## config.mk

```make
export PLATFORM = asap7
export DESIGN_NAME = board_cursor_ctrl
export DESIGN_NICKNAME = d
export VERILOG_FILES = /design/src/rtl/vga_pkg.sv /design/src/rtl/btn_debounce.sv /design/src/rtl/board_cursor_ctrl.sv
export SDC_FILE = /design/constraint.sdc
export NUM_CORES = 1
export LEC_CHECK = 0
export BUFFER_PORTS_ARGS = -buffer_cell BUFx2_ASAP7_75t_R
export CAP_MARGIN = 25
export CORE_ASPECT_RATIO = 1.4
export CORE_MARGIN = 2.5
export CORE_UTILIZATION = 54
export CORNER = TC
export DETAILED_ROUTE_END_ITERATION = 7
export PLACE_DENSITY = 0.85
export SLEW_MARGIN = 40
export SYNTH_ARGS = -nofsm -noshare
export SYNTH_HDL_FRONTEND = slang
export SYNTH_HIERARCHICAL = 1
export SYNTH_MINIMUM_KEEP_SIZE = 0
export SYNTH_SLANG_ARGS = --single-unit
```

## constraint.sdc

```tcl
# times in ps, capacitances in fF
create_clock -name clk -period 362 [get_ports clk]
set_input_delay 0 -clock clk [delete_from_list [all_inputs] [get_ports clk]]
set_output_delay 0 -clock clk [all_outputs]
set_load 0.5 [all_outputs]
```

## src/rtl/vga_pkg.sv

```systemverilog
// Shared VGA/board definitions: board geometry defaults and the move-selector state type.
package vga_pkg;
  localparam int DEF_BOARD_X0 = 256;
  localparam int DEF_BOARD_Y0 = 128;
  localparam int DEF_SQ_LOG2  = 6;
  localparam int DEF_BOARD_N  = 8;

  typedef enum logic [1:0] {IDLE = 2'd0, HOLD = 2'd1, MOVE = 2'd2} board_sel_t;
endpackage

```

## src/rtl/btn_debounce.sv

```systemverilog
// Button debouncer: a new raw level is accepted after DEBOUNCE_CYC consecutive cycles;
// rise/fall pulse for one cycle together with the accepted level change.
module btn_debounce #(
  parameter int DEBOUNCE_CYC = 4
) (
  input  logic clk,
  input  logic rst,
  input  logic raw,
  output logic level,
  output logic rise,
  output logic fall
);
  generate
    if (DEBOUNCE_CYC == 0) begin : g_nodb
      always_ff @(posedge clk) begin
        if (rst) begin
          level <= 1'b0;
          rise  <= 1'b0;
          fall  <= 1'b0;
        end else begin
          level <= raw;
          rise  <= raw & ~level;
          fall  <= ~raw & level;
        end
      end
    end else begin : g_db
      localparam int CW = (DEBOUNCE_CYC > 1) ? $clog2(DEBOUNCE_CYC) : 1;
      localparam logic [CW-1:0] LAST = CW'(DEBOUNCE_CYC - 1);
      logic [CW-1:0] cnt;

      always_ff @(posedge clk) begin
        if (rst) begin
          level <= 1'b0;
          rise  <= 1'b0;
          fall  <= 1'b0;
          cnt   <= '0;
        end else begin
          rise <= 1'b0;
          fall <= 1'b0;
          // any cycle back at the accepted level restarts the stability count
          if (raw == level) begin
            cnt <= '0;
          end else if (cnt == LAST) begin
            level <= raw;
            rise  <= raw;
            fall  <= ~raw;
            cnt   <= '0;
          end else begin
            cnt <= cnt + 1'b1;
          end
        end
      end
    end
  endgenerate
endmodule

```

## src/rtl/board_cursor_ctrl.sv

```systemverilog
// Cursor-to-square mapper plus click-driven pick/place move selector.
// Optional CANCEL_RMB_EN: debounced RMB press cancels a held piece.
module board_cursor_ctrl
  import vga_pkg::*;
#(
  parameter  int BOARD_X0     = DEF_BOARD_X0,
  parameter  int BOARD_Y0     = DEF_BOARD_Y0,
  parameter  int SQ_LOG2      = DEF_SQ_LOG2,
  parameter  int BOARD_N      = DEF_BOARD_N,
  parameter  int DEBOUNCE_CYC = 4,
  localparam int IDX_W        = $clog2(BOARD_N),
  localparam int SQ_W         = 2 * IDX_W
) (
  input  logic            clk,
  input  logic            rst,
  input  logic            lmb,
  input  logic            rmb,
  input  logic [11:0]     mouse_xpos,
  input  logic [11:0]     mouse_ypos,
  output logic [SQ_W-1:0] square,
  output logic            in_board,
  output logic            piece_held,
  output logic [SQ_W-1:0] src_square,
  output logic [SQ_W-1:0] dst_square,
  output logic            move_valid,
  input  logic            move_ready
);
  localparam logic [12:0] SPAN = 13'(BOARD_N << SQ_LOG2);

  logic [12:0] dx, dy;
  logic        inb_n;

  // bit 12 is the sign of the 13-bit difference
  assign dx    = {1'b0, mouse_xpos} - 13'(BOARD_X0);
  assign dy    = {1'b0, mouse_ypos} - 13'(BOARD_Y0);
  assign inb_n = ~dx[12] && (dx < SPAN) && ~dy[12] && (dy < SPAN);

  always_ff @(posedge clk) begin
    if (rst) begin
      square   <= '0;
      in_board <= 1'b0;
    end else begin
      in_board <= inb_n;
      if (inb_n) square <= {dy[SQ_LOG2 +: IDX_W], dx[SQ_LOG2 +: IDX_W]};
    end
  end

  logic click, lmb_level_unused, lmb_rise_unused;

  btn_debounce #(.DEBOUNCE_CYC(DEBOUNCE_CYC)) u_lmb (
    .clk(clk), .rst(rst), .raw(lmb),
    .level(lmb_level_unused), .rise(lmb_rise_unused), .fall(click)
  );

  logic cancel;
`ifdef CANCEL_RMB_EN
  logic rmb_level_unused, rmb_fall_unused;
  btn_debounce #(.DEBOUNCE_CYC(DEBOUNCE_CYC)) u_rmb (
    .clk(clk), .rst(rst), .raw(rmb),
    .level(rmb_level_unused), .rise(cancel), .fall(rmb_fall_unused)
  );
`else
  logic rmb_unused;
  assign rmb_unused = rmb;
  assign cancel     = 1'b0;
`endif

  board_sel_t      state, state_n;
  logic [SQ_W-1:0] src_n, dst_n;

  always_ff @(posedge clk) begin
    if (rst) begin
      state      <= IDLE;
      src_square <= '0;
      dst_square <= '0;
    end else begin
      state      <= state_n;
      src_square <= src_n;
      dst_square <= dst_n;
    end
  end

  always_comb begin
    state_n = state;
    src_n   = src_square;
    dst_n   = dst_square;
    unique case (state)
      IDLE: if (click && in_board) begin
        src_n   = square;
        state_n = HOLD;
      end
      HOLD: begin
        // cancel has priority over a coincident click
        if (cancel) begin
          state_n = IDLE;
        end else if (click && in_board) begin
          if (square == src_square) begin
            state_n = IDLE;
          end else begin
            dst_n   = square;
            state_n = MOVE;
          end
        end
      end
      MOVE: if (move_ready) state_n = IDLE;
      default: state_n = IDLE;
    endcase
  end

  assign piece_held = (state == HOLD);
  assign move_valid = (state == MOVE);
endmodule
```

==> flow_summary.json <==
{
  "via_count": 1388,
  "ir_worst_vdd_mv": 2.87,
  "tns_ps": 0,
  "whs_ps": 3.11,
  "syn-num-nets": 171,
  "cp_top_family": "flip-flops",
  "cts.sink_count": 25,
  "drcViolationCount": 0,
  "first_iter_violations": 35,
  "cts_root_buffer": "BUFx2",
  "worst_setup_path_end_kind": "flop",
  "rsz0062_at_grt": "no",
  "fillers": 172,
  "startpoint_type": "flop",
  "avgSynthCellArea_sq_um": 0.126,
  "path_class": "flop to flop",
  "cp.arrival_ps": 291,
  "grt_max_degree": 20,
  "skew_ps": 6.15,
  "io_buffers": 36,
  "pwr-share-seq_pct": 58.6,
  "power_frac_clock_pct": 31.6,
  "netSwitchingFraction_pct": 22.5,
  "maxSlewViolCount": 0,
  "cts_resized": 0,
  "drive_gt1_share_pct": 46.9,
  "cts_max_level": 1,
  "crit_required_ps": 400,
  "first_pass_iters": 4,
  "clock_latency_ps": 51,
  "min_path_type": "primary input to flop",
  "power_density_nw_per_um2": 6100,
  "hpwl_um": 315,
  "worstMarginPinSlew_ps": 105,
  "combPwrFrac_pct": 9.8,
  "die_h_um": 11.8,
  "antenna_left": 0,
  "gp_congestion": 0.472,
  "area_growth_pct": 29.2,
  "synth_warnings": 33,
  "die-area_sq_um": 117,
  "p_int_uw": 110,
  "start_util_pct": 57.6,
  "slew_headroom_pct": 67.1,
  "die_w_um": 9.87,
  "overflow": 0,
  "cts_max_path_buffers": 2,
  "outcome": "completed",
  "hold_violations": 0,
  "critPathMaxStageDelay_ps": 91,
  "grt_use_total_pct": 4.03,
  "n_antenna_cell": 0,
  "grt_pass1_wl_um": 618,
  "placed_cell_area_sq_um": 21.5,
  "final-seq-area_sq_um": 7.29,
  "path_buf_inv": 1,
  "multi_input_comb_area_sq_um": 8.81,
  "critPathSlowestCell": "DFFHQNx1",
  "clock.fmax_mhz": 3960,
  "period_share_pct": 69.8,
  "first_global_vias": 1400,
  "maxCapViolCount": 0,
  "crit_chain": "INVx1, OR4x1, NAND2x1, OA211x2",
  "fp-row-count": 24,
  "finalWirelength_um": 376,
  "path_clk_slew_ps": 44,
  "syn-cell-area_sq_um": 17.9,
  "fin_crit_ps": 253,
  "cts_tree": "done",
  "finish.utilization_pct": 74.5,
  "core_sq_um": 31.1,
  "vias_per_cell": 5.74,
  "pre_cts_ws_ps": 114,
  "p_leak_nw": 21.9,
  "setup_viol": 0,
  "fin_nets": 224,
  "fin_area_sq_um": 23.2,
  "fin_ws_ps": 109,
  "io_pins": 50,
  "routedWlPerCell_um": 1.55,
  "syn_inst": 142,
  "net-switching-power_uw": 31.8,
  "crit_fanout": 12,
  "cts_buffers": 3
}
[placed cells by master (no fill, tap or decap), types with 2 or more instances in the layout]
cell / instances
AND2x2: 3
AND3x1: 3
AND4x1: 2
AO21x1: 8
AOI21x1: 2
BUFx2: 56
DFFHQNx1: 25
INVx1: 31
NAND2x1: 11
NOR2x1: 2
NOR3x1: 2
OA211x2: 18
OA21x2: 3
OR3x1: 3
OR4x1: 4
OR5x1: 8
XNOR2x2: 7
[metal layers]
metal | up-vias | part of all wire (%) | routed length [um] | GRT usage (%)
M1 | 584 | - | - | -
M2 | 715 | 30 | 114 | 6.24
M3 | 69 | 53 | 198 | 9.23
M4 | 20 | 12 | 44 | 2.53
M5 | 0 | 5.1 | 19 | 1.50
M6 | 0 | 0 | 0 | 0
M7 | - | 0 | 0 | 0
[worst paths after layout]
check	depth (start not counted)	to	slack, ps	startpoint
setup / recovery	4	src_square[4]	109	state[0]
setup reg to reg	4	src_square[4]	109	state[0]
hold reg to reg	1	state[0]	65	state[1]
hold / removal	5	u_lmb/fall	3	lmb
[repair_timing]
item                      4_1_cts  5_1_grt
setup buffers                   0        0
hold buffers                   17        0
hold endpoints to repair       12        0
[stage by stage]
stage | instances | power (mW)
global route | 242 | 0.146
global placement | 221 | 0.0974
detailed placement | 221 | 0.0977
CTS | 242 | 0.142
floorplan | 142 | 0.0930
finish | 242 | 0.142
[power by group through the flow]
stage | logic [mW] | clock network, mW | registers [mW]
6_report | 0.0139 | 0.0447 | 0.0830
2_1_floorplan | 0.00636 | 0 | 0.0866
3_3_place_gp | 0.0106 | 0 | 0.0867
5_1_grt | 0.0147 | 0.0479 | 0.0830
4_1_cts | 0.0139 | 0.0451 | 0.0830
3_5_place_dp | 0.0109 | 0 | 0.0868
[state kept, by name, indices dropped and copies added, names as in the netlist]
signal,count
dst_square,6
in_board,1
square,6
src_square,6
state,2
u_lmb/fall,1
u_lmb/g_db.cnt,2
u_lmb/level,1
[worst reg2reg max path, stage delays in order (launching register included)]
cell	delay, ps
DFFHQNx1	91
INVx1	29
OR4x1	69
NAND2x1	22
OA211x2	29
[final cells by class]
class	count	share of cell area (%)
Inverter	32	6.10
Multi-Input combinational cell	80	38.0
Clock buffer	4	1.82
Tap cell	48	6.03
Timing Repair Buffer	53	16.7
Sequential cell	25	31.4
Note: power is estimated with default switching activity, not from simulation.
